==> src/rtl/jzjpcc_memory_access_if.sv <==
// Memory-to-writeback stage bundle: registered destination metadata, raw load word and the
// lane information the writeback load formatter needs to extract bytes/halves.
interface jzjpcc_writeback_if;
  logic [4:0]  rdAddr;
  logic        rdWriteEnable;
  logic        rdSource;
  logic [31:0] memoryOut;
  logic [31:0] aluResult;
  logic [2:0]  funct3;
  logic [3:0]  memByteMask;

  modport memory (
    output rdAddr, rdWriteEnable, rdSource, memoryOut, aluResult, funct3, memByteMask
  );
  modport writeback (
    input rdAddr, rdWriteEnable, rdSource, memoryOut, aluResult, funct3, memByteMask
  );
endinterface

==> src/rtl/jzjpcc_memory_access.sv <==
// Memory-stage load/store unit: maps execute results onto big-endian bus lanes, stalls until
// the bus acknowledges, and registers the writeback-stage view of each instruction.
module jzjpcc_memory_access (
  input  logic        clock,
  input  logic        reset_n,
  input  logic        inValid,
  input  logic [4:0]  inRdAddr,
  input  logic        inRdWriteEnable,
  input  logic        inRdSource,
  input  logic [31:0] inAluResult,
  input  logic [31:0] inRs2,
  input  logic [2:0]  inFunct3,
  input  logic        inMemRead,
  input  logic        inMemWrite,
  output logic        stall,
  output logic        misaligned,
  output logic        busRequest,
  output logic        busWrite,
  output logic [29:0] busWordAddr,
  output logic [3:0]  busByteMask,
  output logic [31:0] busWriteData,
  input  logic [31:0] busReadData,
  input  logic        busAck,
  jzjpcc_writeback_if.memory writebackIF
);
  typedef enum logic {IDLE, ACCESS} state_t;

  state_t      state_q, state_d;
  logic [29:0] req_addr_q, req_addr_d;
  logic [3:0]  req_mask_q, req_mask_d;
  logic [31:0] req_data_q, req_data_d;
  logic        req_write_q, req_write_d;
  logic [4:0]  m_rd_addr_q, m_rd_addr_d;
  logic        m_rd_we_q, m_rd_we_d;
  logic        m_rd_src_q, m_rd_src_d;
  logic [31:0] m_alu_q, m_alu_d;
  logic [2:0]  m_funct3_q, m_funct3_d;
  logic [4:0]  wb_rd_addr_q, wb_rd_addr_d;
  logic        wb_rd_we_q, wb_rd_we_d;
  logic        wb_rd_src_q, wb_rd_src_d;
  logic [31:0] wb_mem_out_q, wb_mem_out_d;
  logic [31:0] wb_alu_q, wb_alu_d;
  logic [2:0]  wb_funct3_q, wb_funct3_d;
  logic [3:0]  wb_mask_q, wb_mask_d;
  logic        misaligned_q, misaligned_d;

  logic [1:0]  offset;
  logic        is_mem, aligned, issue;
  logic [3:0]  lane_mask;
  logic [31:0] lane_data;

  // Lane 0 of the bus is bits [31:24], so store data is byte-swapped relative to inRs2.
  always_comb begin
    offset    = inAluResult[1:0];
    is_mem    = inMemRead | inMemWrite;
    aligned   = 1'b0;
    lane_mask = 4'b0000;
    lane_data = 32'h0;
    case (inFunct3[1:0])
      2'b00: begin
        aligned   = 1'b1;
        lane_mask = 4'b1000 >> offset;
        lane_data = {4{inRs2[7:0]}};
      end
      2'b01: begin
        aligned   = ~offset[0];
        lane_mask = offset[1] ? 4'b0011 : 4'b1100;
        lane_data = {2{inRs2[7:0], inRs2[15:8]}};
      end
      2'b10: begin
        aligned   = (offset == 2'b00);
        lane_mask = 4'b1111;
        lane_data = {inRs2[7:0], inRs2[15:8], inRs2[23:16], inRs2[31:24]};
      end
      default: ;
    endcase
    issue = (state_q == IDLE) & inValid & is_mem & aligned;
  end

  always_comb begin
    state_d      = state_q;
    req_addr_d   = req_addr_q;
    req_mask_d   = req_mask_q;
    req_data_d   = req_data_q;
    req_write_d  = req_write_q;
    m_rd_addr_d  = m_rd_addr_q;
    m_rd_we_d    = m_rd_we_q;
    m_rd_src_d   = m_rd_src_q;
    m_alu_d      = m_alu_q;
    m_funct3_d   = m_funct3_q;
    wb_rd_addr_d = wb_rd_addr_q;
    wb_rd_we_d   = 1'b0;
    wb_rd_src_d  = wb_rd_src_q;
    wb_mem_out_d = wb_mem_out_q;
    wb_alu_d     = wb_alu_q;
    wb_funct3_d  = wb_funct3_q;
    wb_mask_d    = wb_mask_q;
    misaligned_d = 1'b0;
    case (state_q)
      IDLE: begin
        if (inValid && !is_mem) begin
          wb_rd_addr_d = inRdAddr;
          wb_rd_we_d   = inRdWriteEnable;
          wb_rd_src_d  = inRdSource;
          wb_alu_d     = inAluResult;
          wb_funct3_d  = inFunct3;
          wb_mask_d    = 4'b0000;
        end else if (inValid && !aligned) begin
          misaligned_d = 1'b1;
        end else if (issue) begin
          state_d     = ACCESS;
          req_addr_d  = inAluResult[31:2];
          req_mask_d  = lane_mask;
          req_data_d  = lane_data;
          req_write_d = inMemWrite;
          m_rd_addr_d = inRdAddr;
          m_rd_we_d   = inRdWriteEnable;
          m_rd_src_d  = inRdSource;
          m_alu_d     = inAluResult;
          m_funct3_d  = inFunct3;
        end
      end
      ACCESS: begin
        // The instruction is still presented during the ack cycle; it is retired from the
        // latched copy and the return to IDLE keeps it from being issued a second time.
        if (busAck) begin
          state_d      = IDLE;
          wb_rd_addr_d = m_rd_addr_q;
          wb_rd_we_d   = m_rd_we_q;
          wb_rd_src_d  = m_rd_src_q;
          wb_alu_d     = m_alu_q;
          wb_funct3_d  = m_funct3_q;
          wb_mask_d    = req_mask_q;
          if (!req_write_q) wb_mem_out_d = busReadData;
        end
      end
      default: state_d = IDLE;
    endcase
  end

  always_ff @(posedge clock or negedge reset_n) begin
    if (!reset_n) begin
      state_q      <= IDLE;
      req_addr_q   <= '0;
      req_mask_q   <= '0;
      req_data_q   <= '0;
      req_write_q  <= 1'b0;
      m_rd_addr_q  <= '0;
      m_rd_we_q    <= 1'b0;
      m_rd_src_q   <= 1'b0;
      m_alu_q      <= '0;
      m_funct3_q   <= '0;
      wb_rd_addr_q <= '0;
      wb_rd_we_q   <= 1'b0;
      wb_rd_src_q  <= 1'b0;
      wb_mem_out_q <= '0;
      wb_alu_q     <= '0;
      wb_funct3_q  <= '0;
      wb_mask_q    <= '0;
      misaligned_q <= 1'b0;
    end else begin
      state_q      <= state_d;
      req_addr_q   <= req_addr_d;
      req_mask_q   <= req_mask_d;
      req_data_q   <= req_data_d;
      req_write_q  <= req_write_d;
      m_rd_addr_q  <= m_rd_addr_d;
      m_rd_we_q    <= m_rd_we_d;
      m_rd_src_q   <= m_rd_src_d;
      m_alu_q      <= m_alu_d;
      m_funct3_q   <= m_funct3_d;
      wb_rd_addr_q <= wb_rd_addr_d;
      wb_rd_we_q   <= wb_rd_we_d;
      wb_rd_src_q  <= wb_rd_src_d;
      wb_mem_out_q <= wb_mem_out_d;
      wb_alu_q     <= wb_alu_d;
      wb_funct3_q  <= wb_funct3_d;
      wb_mask_q    <= wb_mask_d;
      misaligned_q <= misaligned_d;
    end
  end

  // Gating with reset_n keeps the pipeline unstalled while reset is held.
  assign stall        = reset_n & (issue | ((state_q == ACCESS) & ~busAck));
  assign misaligned   = misaligned_q;
  assign busRequest   = (state_q == ACCESS);
  assign busWrite     = req_write_q;
  assign busWordAddr  = req_addr_q;
  assign busByteMask  = req_mask_q;
  assign busWriteData = req_data_q;

  assign writebackIF.rdAddr        = wb_rd_addr_q;
  assign writebackIF.rdWriteEnable = wb_rd_we_q;
  assign writebackIF.rdSource      = wb_rd_src_q;
  assign writebackIF.memoryOut     = wb_mem_out_q;
  assign writebackIF.aluResult     = wb_alu_q;
  assign writebackIF.funct3        = wb_funct3_q;
  assign writebackIF.memByteMask   = wb_mask_q;
endmodule

==> src/flat_wrapper.sv <==
// flat-port wrapper written by rule: the top's interface ports become plain ports
module jzjpcc_memory_access_flat 
  (clock, reset_n, inValid, inRdAddr, inRdWriteEnable, inRdSource, inAluResult, inRs2, inFunct3, inMemRead, inMemWrite, stall, misaligned, busRequest, busWrite, busWordAddr, busByteMask, busWriteData, busReadData, busAck, writebackIF_rdAddr, writebackIF_rdWriteEnable, writebackIF_rdSource, writebackIF_memoryOut, writebackIF_aluResult, writebackIF_funct3, writebackIF_memByteMask);
  jzjpcc_writeback_if writebackIF_i ();
  input  logic clock;
  input  logic reset_n;
  input  logic inValid;
  input  logic [4:0] inRdAddr;
  input  logic inRdWriteEnable;
  input  logic inRdSource;
  input  logic [31:0] inAluResult;
  input  logic [31:0] inRs2;
  input  logic [2:0] inFunct3;
  input  logic inMemRead;
  input  logic inMemWrite;
  output logic stall;
  output logic misaligned;
  output logic busRequest;
  output logic busWrite;
  output logic [29:0] busWordAddr;
  output logic [3:0] busByteMask;
  output logic [31:0] busWriteData;
  input  logic [31:0] busReadData;
  input  logic busAck;
  output wire logic [$bits(writebackIF_i.rdAddr)-1:0] writebackIF_rdAddr;
  output wire logic [$bits(writebackIF_i.rdWriteEnable)-1:0] writebackIF_rdWriteEnable;
  output wire logic [$bits(writebackIF_i.rdSource)-1:0] writebackIF_rdSource;
  output wire logic [$bits(writebackIF_i.memoryOut)-1:0] writebackIF_memoryOut;
  output wire logic [$bits(writebackIF_i.aluResult)-1:0] writebackIF_aluResult;
  output wire logic [$bits(writebackIF_i.funct3)-1:0] writebackIF_funct3;
  output wire logic [$bits(writebackIF_i.memByteMask)-1:0] writebackIF_memByteMask;
  assign writebackIF_rdAddr = writebackIF_i.rdAddr;
  assign writebackIF_rdWriteEnable = writebackIF_i.rdWriteEnable;
  assign writebackIF_rdSource = writebackIF_i.rdSource;
  assign writebackIF_memoryOut = writebackIF_i.memoryOut;
  assign writebackIF_aluResult = writebackIF_i.aluResult;
  assign writebackIF_funct3 = writebackIF_i.funct3;
  assign writebackIF_memByteMask = writebackIF_i.memByteMask;
  jzjpcc_memory_access u_core (.clock(clock), .reset_n(reset_n), .inValid(inValid), .inRdAddr(inRdAddr), .inRdWriteEnable(inRdWriteEnable), .inRdSource(inRdSource), .inAluResult(inAluResult), .inRs2(inRs2), .inFunct3(inFunct3), .inMemRead(inMemRead), .inMemWrite(inMemWrite), .stall(stall), .misaligned(misaligned), .busRequest(busRequest), .busWrite(busWrite), .busWordAddr(busWordAddr), .busByteMask(busByteMask), .busWriteData(busWriteData), .busReadData(busReadData), .busAck(busAck), .writebackIF(writebackIF_i));
endmodule
==> config.mk <==
export PLATFORM = asap7
export DESIGN_NAME = jzjpcc_memory_access_flat
export DESIGN_NICKNAME = d
export VERILOG_FILES = /design/src/rtl/jzjpcc_memory_access_if.sv /design/src/rtl/jzjpcc_memory_access.sv /design/src/flat_wrapper.sv
export SDC_FILE = /design/constraint.sdc
export NUM_CORES = 1
export LEC_CHECK = 0
export ABC_AREA = 1
export BUFFER_PORTS_ARGS = -buffer_cell BUFx2_ASAP7_75t_R
export CAP_MARGIN = 20
export CORE_MARGIN = 1
export CORE_UTILIZATION = 37
export CORNER = TC
export CTS_CLUSTER_DIAMETER = 25
export DETAILED_ROUTE_END_ITERATION = 10
export PLACE_DENSITY_LB_ADDON = 0.12
export SETUP_SLACK_MARGIN = 15.0
export SYNTH_ARGS = -nofsm -noshare
export SYNTH_HDL_FRONTEND = slang
export SYNTH_SLANG_ARGS = --single-unit
==> constraint.sdc <==
# times in ps, capacitances in fF
create_clock -name clock -period 302 [get_ports clock]
set_input_delay 30.2 -clock clock [delete_from_list [all_inputs] [get_ports clock]]
set_output_delay 30.2 -clock clock [all_outputs]
set_load 0.5 [all_outputs]
### Word-level counts from Yosys, hierarchy flattened

Cells that the tools add are included.

* eq/ne operators: 4
* shifts and indexed selects: 1
* mux-type cells: 30
* bitwise gates (word level): 13
* reduce and logical (&&, ||, !) cells: 9

Operators by type and width (count)
* one-hot mux 32 bit (3 select lines): 1
* 2-to-1 mux 32 bit: 2
* one-hot mux 32 bit (2 select lines): 1
* 2-to-1 mux 4 bit: 3
* one-hot mux 4 bit (3 select lines): 1
* 2-to-1 mux 1 bit: 11
* 2-to-1 mux 5 bit: 2
* one-hot mux 5 bit (2 select lines): 1
* one-hot mux 4 bit (2 select lines): 1
* 2-to-1 mux 3 bit: 2
* NOT 1 bit: 6
* one-hot mux 1 bit (2 select lines): 3
* one-hot mux 3 bit (2 select lines): 1
* AND 1 bit: 5
* logical NOT 2 bit: 2
* != test 2 bit (second input constant): 2
* AND reduction 4 bit: 1
* right shift 4 x 2 -> 4 bit (first input constant): 1
* one-hot mux 1 bit (3 select lines): 1
* AND reduction 3 bit: 1
* equality test 2 x 1 -> 1 bit (second input constant): 1
* equality test 2 bit (second input constant): 1
* logical AND 1 bit: 2
* logical NOT 1 bit: 2
* 2 further kinds: 3

* register bits after elaboration: 189
* input bits: 112
* output and inout port bits: 148
* word-level logic and storage cells: 75

### Depth between registers and ports, before layout

Gate-level depths: netlist (run 1).

* depth in word-level cells: 8
* gate-level depth with buffers: 7
* gate-level depth less buffers: 5

### Least setup slack after synthesis (run 1)

No wires, ideal clock.

* path type: register -> register
* from: register u_core.state_q (netlist: u_core.busRequest)
* to: register u_core.req_data_q[24] (netlist: u_core.busWriteData[24])
* library setup time: 26.4 ps
* data arrival time: 226.8 ps
* required time: 275.6 ps
* slack: 48.8 ps
* stages on the path, launching flop included: 8
* path buffers: 2
* clock period less this slack: 253.2 ps
* path through: DFFASRHQNx1 NAND2x2 NOR2x2 INVx2 BUFx4f BUFx6f OAI21x1 OAI21x1

* longest elaborated chain between the ends: 5

RTL lines
* from (decl): line jzjpcc_memory_access.sv:28 `state_t state_q, state_d;`
* from (signal assigned): line jzjpcc_memory_access.sv:162 `state_q <= state_d;`
* NOT 1 bit (no source line) (*)
* AND 1 bit (3 in series): line jzjpcc_memory_access.sv:77 `issue = (state_q == IDLE) & inValid & is_mem & aligned;`
* AND reduction 4 bit (no source line) (*)
* to (signal assigned): line jzjpcc_memory_access.sv:165 `req_data_q <= req_data_d;`
* to (decl): line jzjpcc_memory_access.sv:31 `logic [31:0] req_data_q, req_data_d;`

Every way passes the cells marked *; elsewhere a longest branch is shown, timed or not.
A chain may end at the register's enable or synchronous reset.

### Worst setup path in the final report (run 1)

* from: register u_core.state_q (netlist: u_core.busRequest)
* to: register u_core.req_data_q[16] (netlist: u_core.busWriteData[16])

Same word-level chain as after synthesis.

==> flow_summary.json, run 1 <==
{
  "ctsHtreeMaxLevel": 4,
  "tightest_slew_ps": 167,
  "cp-start-kind": "flop",
  "skew_ps": 5.37,
  "fmax_mhz": 3530,
  "cap_violations": 0,
  "clk_latency_ps": 86,
  "cp_cell_sequence": "NAND2x2 -> NOR2x2 -> BUFx3 -> INVx3 -> BUFx10 -> OAI21x1 -> OAI21x1 -> BUFx2",
  "core_area_um2": 340,
  "hold_viol": 0,
  "cts.clk_slew.worst_paths_ps": 17,
  "start_util": 0.375,
  "die_x_um": 20.6,
  "routed_wl_um": 3190,
  "cts_buffers": 17,
  "slowest_stage": "DFFASRHQNx1",
  "yosysSeqAreaShare": 0.473,
  "n_antenna_cell": 0,
  "dieHeight_um": 20.6,
  "avgSynthCellArea_um2": 0.136,
  "wl_per_cell_um": 1.79,
  "synth-xor-area-share": 0.00126,
  "fin_area_um2": 182,
  "viasPerCell": 5.95,
  "io_buffers": 259,
  "synth-simple-area-share": 0.126,
  "finalWeightedCongestion": 0.554,
  "num_vias": 10600,
  "final_cell_mix": "577 x BUFx2, 204 x INVx1, 168 x OAI21x1",
  "post-route-util": 0.536,
  "syn_inst": 936,
  "clockRootBuffer": "BUFx4",
  "cp_max_fo": 43,
  "crit_buf_inv": 4,
  "netlist_area_um2": 127,
  "synth-compound-area-share": 0.272,
  "fin_nets": 1743,
  "dieArea_um2": 423,
  "whs_ps": 1.44,
  "ant_nets": 0,
  "grt_use_total": 0.0925,
  "dp_cells": 1426,
  "dr.first_iter.drc_count": 195,
  "post-route-period-util": 0.937,
  "crit_type": "reg2reg",
  "layout_commonest_cell": "BUFx2",
  "path_delay_family": "buffers and inverters",
  "ys.flop_type": "DFFASRHQNx1",
  "power.density_mw_per_mm2": 13400,
  "crit_top_cell": "OAI21x1",
  "cts_tree": "built",
  "rows": 68,
  "tns_ps": 0,
  "drt_pass1_iterations": 4,
  "ir_drop_v": 0.00441,
  "cpPeakStageDelay_ps": 70,
  "drive_gt1_frac": 0.400,
  "synth_comb_area_leader": "compound AO/OA/AOI/OAI gates",
  "period_needed_ps": 283,
  "io_pins": 260,
  "grt_overflow": 0,
  "p_leak_uw": 0.124,
  "slew_headroom": 0.479,
  "yosysUniqueCellTypes": 24,
  "finalSetupViolCount": 0,
  "drc": 0,
  "stdcell_count": 1780,
  "cts_buffer_depth": 2,
  "synth_fa_ha_area_frac": 0,
  "synthArstFlopShare": 1.00,
  "placed_area_um2": 153,
  "rsz0062_at_grt": "true",
  "grt_pass1_vias": 10000,
  "areaGrowthSynthToFinish_pct": 42.9,
  "r2r_setup_slack_ps": 19,
  "clock-sinks": 159,
  "slew_violations": 0,
  "ys_seq_elements": 159,
  "worstPathArrival_ps": 349,
  "min_path_type": "in2async",
  "end_kind": "flop",
  "ys_warn_count": 1,
  "critPathRequiredTime_ps": 368,
  "grt_max_degree": 84,
  "grt_pass1_wl_um": 5060,
  "status": "finished clean",
  "place_hpwl_um": 2190
}
## worst register-to-register path: stages (launching register included)
cell	delay, ps
DFFASRHQNx1	70
NAND2x2	24
NOR2x2	19
BUFx3	26
INVx3	12
BUFx10	32
OAI21x1	49
OAI21x1	11
BUFx2	21
## final timing paths
path | from | endpoint | cells after the start
min in group clock | inAluResult[1] | u_core.busByteMask[2] | 5
hold reg to reg | u_core.busByteMask[1] | u_core.writebackIF.memByteMask[1] | 1
max in group asynchronous | reset_n | u_core.writebackIF.funct3[2] | 3
setup / recovery | u_core.busRequest | u_core.busWriteData[16] | 8
setup reg to reg | u_core.busRequest | u_core.busWriteData[16] | 8
hold / removal | reset_n | u_core.busWrite | 3
## cell usage after synthesis, types with 5 or more instances
master | number | area share
AND3x1 | 8 | 0.0055
AO21x1 | 65 | 0.045
AO21x2 | 8 | 0.0064
AOI21x1 | 47 | 0.043
AOI22x1 | 16 | 0.018
BUFx2 | 56 | 0.032
BUFx3 | 23 | 0.016
BUFx4f | 5 | 0.0046
DFFASRHQNx1 | 159 | 0.47
INVx1 | 204 | 0.070
NAND2x1 | 21 | 0.014
NAND3x1 | 8 | 0.010
NOR2x1 | 127 | 0.087
OAI21x1 | 168 | 0.15
## final cells by class
cell class | count | area (µm²)
Tap cell | 136 | 3.97
Timing Repair Buffer | 605 | 45.9
Tie cell | 159 | 6.95
Fill cell | 1991 | 158
Sequential cell | 159 | 60.3
Multi-Input combinational cell | 481 | 50.9
Clock buffer | 21 | 4.16
Inverter | 208 | 9.20
Clock inverter | 11 | 0.948
## flip-flops by register name, summed over array words and instances (netlist names)
signal                            count
u_core.busRequest                     1
u_core.busWordAddr                   29
u_core.busWriteData                  32
u_core.writebackIF.rdAddr             5
u_core.m_alu_q                        3
u_core.busWrite                       1
u_core.misaligned                     1
u_core.m_funct3_q                     3
u_core.m_rd_src_q                     1
u_core.writebackIF.aluResult         32
u_core.writebackIF.rdWriteEnable      1
u_core.m_rd_addr_q                    5
u_core.m_rd_we_q                      1
u_core.writebackIF.funct3             3
u_core.writebackIF.memByteMask        4
u_core.writebackIF.memoryOut         32
u_core.busByteMask                    4
u_core.writebackIF.rdSource           1
## cell families (layout without fill, tap and decap cells)
family,count (synthesis),in the layout
AO/OA/AOI/OAI,309,309
XOR/XNOR,1,1
buffers and inverters,295,845
flip-flops,159,159
other,1,159
AND/OR/NAND/NOR,171,171
## power by group
part	internal (µW)	switching [µW]	total (µW)
Combinational	486	457	943
Clock	300	257	558
Sequential	814	126	940
Total	1600	841	2440
## layer usage
metal	vias to the layer above	global-route usage	wire, µm
M5	0	0.0276	114
M6	0	0	0
M7	-	0	0
M4	143	0.0292	244
M3	534	0.184	1550
M2	5810	0.212	1290
M1	4101	-	-
## per-stage QoR
step,total power (µW),setup WS [ps]
after floorplan,1480,48.8
after global placement,1760,27.8
after detailed placement,1770,27.0
after CTS,2450,13.0
after global routing,2540,7.28
final,2440,19.0
## timing repair
item                                    CTS  global route
cloned                                    0             0
hold buffers                            294            25
pin swaps                                 2             2
resized for setup                         0             2
hold endpoints to repair                305           158
setup buffers                             3             0
endpoints found under the setup margin    1            23
No activity file was read; power rests on OpenSTA's default activity.
==> run 2: changes to the inputs <==
Settings changed: ABC_CLOCK_PERIOD_IN_PS from default to 302, CORE_ASPECT_RATIO from default to 0.75.
==> flow_summary.json, run 2 (synthesis gave the netlist of run 1 again) <==
{
  "status": "finished clean",
  "place_hpwl_um": 2280,
  "p_leak_uw": 0.122,
  "n_antenna_cell": 0,
  "power.density_mw_per_mm2": 14300,
  "slew_violations": 0,
  "cpPeakStageDelay_ps": 61,
  "min_path_type": "in2reg",
  "fin_nets": 1666,
  "io_buffers": 259,
  "grt_pass1_vias": 10100,
  "cp_max_fo": 20,
  "dr.first_iter.drc_count": 133,
  "crit_type": "reg2reg",
  "hold_viol": 0,
  "rows": 59,
  "cp_cell_sequence": "BUFx3 -> NAND2x2 -> NOR2x2 -> BUFx3 -> INVx3 -> BUFx6f -> OAI21x1 -> OAI21x1 -> BUFx2",
  "viasPerCell": 6.23,
  "routed_wl_um": 3280,
  "drive_gt1_frac": 0.370,
  "wl_m3_um": 1490,
  "cts_tree": "built",
  "slowest_stage": "DFFASRHQNx1",
  "critPathRequiredTime_ps": 361,
  "grt_use_total": 0.0963,
  "cts_buffers": 17,
  "finalWeightedCongestion": 0.545,
  "setup_ws_ps": 23.6,
  "grt_max_degree": 76,
  "final_cell_mix": "497 x BUFx2, 204 x INVx1, 168 x OAI21x1",
  "cts_buffer_depth": 2,
  "period_needed_ps": 278,
  "clockRootBuffer": "BUFx8",
  "drt_pass1_iterations": 4,
  "cap_violations": 0,
  "post-route-period-util": 0.922,
  "num_vias": 10500,
  "die_x_um": 23.4,
  "io_pins": 260,
  "worstPathArrival_ps": 338,
  "tns_ps": 0,
  "grt_pass1_wl_um": 5200,
  "fmax_mhz": 3590,
  "cp-start-kind": "flop",
  "dieArea_um2": 424,
  "slew_headroom": 0.391,
  "grt_overflow": 0,
  "ant_nets": 0,
  "pre_cts_ws_ps": 29.2,
  "wl_m4_um": 295,
  "cts.clk_slew.worst_paths_ps": 15,
  "end_kind": "flop",
  "skew_ps": 5.45,
  "start_util": 0.374,
  "areaGrowthSynthToFinish_pct": 39.5,
  "path_delay_family": "buffers and inverters",
  "dieHeight_um": 18.1,
  "clock-sinks": 159,
  "finalSetupViolCount": 0,
  "wl_per_cell_um": 1.95,
  "drc": 0,
  "ir_drop_v": 0.00717,
  "crit_buf_inv": 5,
  "wl_m2_um": 1340,
  "rsz0062_at_grt": "true",
  "ctsHtreeMaxLevel": 4,
  "core_area_um2": 341,
  "tightest_slew_ps": 195,
  "clk_latency_ps": 79,
  "routed.top_layer": "M5",
  "layout_commonest_cell": "BUFx2"
}
-- run 2: worst paths after layout --
check                                           start                                 to  slack [ps]  depth (start not counted)
worst max-delay path                u_core.busRequest            u_core.busWriteData[10]          24                          9
worst min-delay path                      inRdAddr[3]              u_core.m_rd_addr_q[3]           4                          5
worst max register to register      u_core.busRequest            u_core.busWriteData[10]          24                          9
worst min register to register  u_core.busByteMask[3]  u_core.writebackIF.memByteMask[3]          55                          1
max in group asynchronous                     reset_n            u_core.busWriteData[27]         214                          4
min in group asynchronous                     reset_n              u_core.busWordAddr[6]          12                          4
-- run 2: layout make-up --
| cell class | count | area, µm² |
|---|---|---|
| timing repair buffer | 528 | 40.0 |
| tie | 159 | 6.95 |
| fill | 1961 | 163 |
| multi-input combinational | 481 | 50.9 |
| tap | 118 | 3.44 |
| inverter | 208 | 9.20 |
| clock inverter | 10 | 0.962 |
| sequential | 159 | 60.3 |
| clock buffer | 22 | 6.08 |
-- run 2: per-stage QoR --
stage | util | power [µW] | hold WS [ps] | cell area [µm²] | instances
3_5_place_dp | 0.449 | 1770 | 39.0 | 153 | 1410
2_1_floorplan | - | 1480 | 9.04 | 134 | 1094
6_report | 0.522 | 2550 | 3.50 | 178 | 1685
4_1_cts | 0.521 | 2570 | 0.298 | 178 | 1684
5_1_grt | 0.522 | 2650 | 1.19 | 178 | 1685
3_3_place_gp | 0.449 | 1770 | 38.8 | 153 | 1410
-- run 2: layer usage --
layer / GRT usage / vias up
M1: - / 3947
M2: 0.233 / 5714
M3: 0.182 / 653
M4: 0.0303 / 184
M5: 0.0293 / 0
M6: 0 / 0
M7: 0 / -
-- run 2: worst min-delay path, stage by stage --
cell and delay, ps:
BUFx2 15, BUFx2 18, BUFx2 17, INVx1 8
OAI21x1 9
-- run 2: report_power, final --
part	switching (µW)	internal [µW]	leakage, µW
clock network	290	439	0.0106
logic	445	432	0.0836
registers	127	816	0.0274
-- run 2: what timing repair did --
item	in CTS	in global routing
setup buffers	3	0
pin swaps	2	2
endpoints found under the setup margin	1	13
hold buffers	239	0
endpoints found under the hold margin	165	0
gates cloned	0	1
resized for setup	0	3
==> run 3: changes to the inputs <==
Settings changed: ABC_CLOCK_PERIOD_IN_PS 302 to 340.
Clock period 302 ps to 340 ps, I/O delays scaled along.
==> flow_summary.json, run 3 (synthesis gave the netlist of run 1 again) <==
{
  "clkPwrFrac": 0.282,
  "r2r_setup_slack_ps": 54,
  "start_util": 0.374,
  "ant_nets": 0,
  "clock-sinks": 159,
  "grt_use_total": 0.0948,
  "cpPeakStageDelay_ps": 73,
  "wl_m4_um": 279,
  "wl_per_cell_um": 1.95,
  "dr.first_iter.drc_count": 176,
  "die_x_um": 23.4,
  "num_vias": 10200,
  "critPathRequiredTime_ps": 306,
  "drive_gt1_frac": 0.359,
  "post-route-period-util": 0.863,
  "dieHeight_um": 18.1,
  "drc": 0,
  "cts.clk_slew.worst_paths_ps": 15,
  "finalSetupViolCount": 0,
  "post-route-util": 0.516,
  "finalWeightedCongestion": 0.535,
  "path_delay_family": "flip-flops",
  "cts_buffer_depth": 2,
  "dieArea_um2": 424,
  "io_pins": 260,
  "fin_area_um2": 176,
  "slew_violations": 0,
  "p_comb_frac": 0.342,
  "worstRegToRegCells": 7,
  "grt_pass1_wl_um": 5090,
  "final_cell_mix": "482 x BUFx2, 204 x INVx1, 168 x OAI21x1",
  "crit_type": "reg2out",
  "grt_overflow": 0,
  "cap_violations": 0,
  "grt_pass1_vias": 9778,
  "worstReg2RegEnd": "u_core.busWriteData[15]",
  "switching_share": 0.336,
  "ctsHtreeMaxLevel": 4,
  "slowest_stage": "DFFASRHQNx1",
  "cp_cell_sequence": "NAND2x2 -> NOR2x2 -> NAND3x2 -> AOI21x1 -> BUFx2",
  "p_leak_uw": 0.119,
  "fin_nets": 1638,
  "routed_wl_um": 3240,
  "rsz0062_at_grt": "false",
  "skew_ps": 6.47,
  "slew_headroom": 0.388,
  "crit_buf_inv": 1,
  "hold_viol": 0,
  "wl_m2_um": 1310,
  "ir_drop_v": 0.00592,
  "power_switching_uw": 750,
  "sequentialPowerShare": 0.375,
  "cts_tree": "built",
  "grt_max_degree": 129,
  "cp-start-kind": "flop",
  "clockRootBuffer": "BUFx8",
  "viasPerCell": 6.18,
  "status": "finished clean",
  "placed_area_um2": 153,
  "n_antenna_cell": 0,
  "r2r-start": "u_core.busRequest",
  "fmax_mhz": 3410,
  "cp_max_fo": 4,
  "power.density_mw_per_mm2": 12700,
  "cts_buffers": 17,
  "drt_pass1_iterations": 4,
  "period_needed_ps": 293,
  "tns_ps": 0,
  "end_kind": "output pin",
  "rows": 59,
  "min_path_type": "in2async",
  "areaGrowthSynthToFinish_pct": 37.9,
  "place_hpwl_um": 2260,
  "tightest_slew_ps": 196,
  "n_fill_cell": 1909,
  "wl_m3_um": 1490,
  "layout_commonest_cell": "BUFx2",
  "worstPathArrival_ps": 259,
  "io_buffers": 259,
  "core_area_um2": 341,
  "clk_latency_ps": 80,
  "cellInternalPower_uw": 1480
}
run 3: how the worst max path moves through the flow:
stage	depth (start not counted)	startpoint	slack [ps]	end
finish	5	u_core.busRequest	47	stall
global placement	6	u_core.busRequest	53	u_core.writebackIF.memByteMask[1]
floorplan	7	u_core.busRequest	87	u_core.busWriteData[24]
CTS	5	u_core.busRequest	22	stall
detailed placement	6	u_core.busRequest	51	u_core.writebackIF.memByteMask[1]
global route	5	u_core.busRequest	33	stall
run 3: worst min-delay path, cell delays in order:
cell and delay (ps):
BUFx2 13, BUFx2 16, BUFx4 26, BUFx2 20
run 3: stage by stage:
step | hold slack, ps | total power (µW) | setup WS (ps) | cells
finish | 2.66 | 2230 | 46.6 | 1656
global route | 0.797 | 2320 | 32.8 | 1656
CTS | 1.06 | 2250 | 22.5 | 1655
detailed placement | 35.1 | 1570 | 50.8 | 1404
global placement | 35.5 | 1570 | 53.0 | 1404
floorplan | 12.8 | 1320 | 86.8 | 1094
run 3: final cells by class:
cell class              instances  area (µm²)  share of cell area
flip-flops and latches        159        60.3               0.343
multi-input cells             481        50.9               0.290
repair buffers                500        38.0               0.216
inverters                     208        9.20              0.0523
tie cells                     159        6.95              0.0396
clock buffers                  24        6.15              0.0350
well taps                     118        3.44              0.0196
clock inverters                 7       0.846             0.00481
run 3: repair_timing:
action / in CTS / in global routing
gates resized for setup: 0 / 1
setup buffers: 0 / 1
endpoints found under the hold margin: 159 / 0
hold buffers: 220 / 0
endpoints found under the setup margin: 0 / 16
run 3: metal layers:
layer  GRT usage  share of wire  vias up
M1             -              -     3890
M2         0.224           0.40     5548
M3         0.179           0.46      590
M4        0.0328          0.086      202
M5        0.0327          0.049        0
M6             0              0        0
M7             0              0        -
run 3: power groups by stage:
stage / sequential (µW) / combinational [µW] / clock (µW)
2_1_floorplan: 835 / 483 / 0
3_3_place_gp: 847 / 719 / 0
3_5_place_dp: 849 / 722 / 0
4_1_cts: 839 / 771 / 640
5_1_grt: 848 / 816 / 659
6_report: 838 / 764 / 630
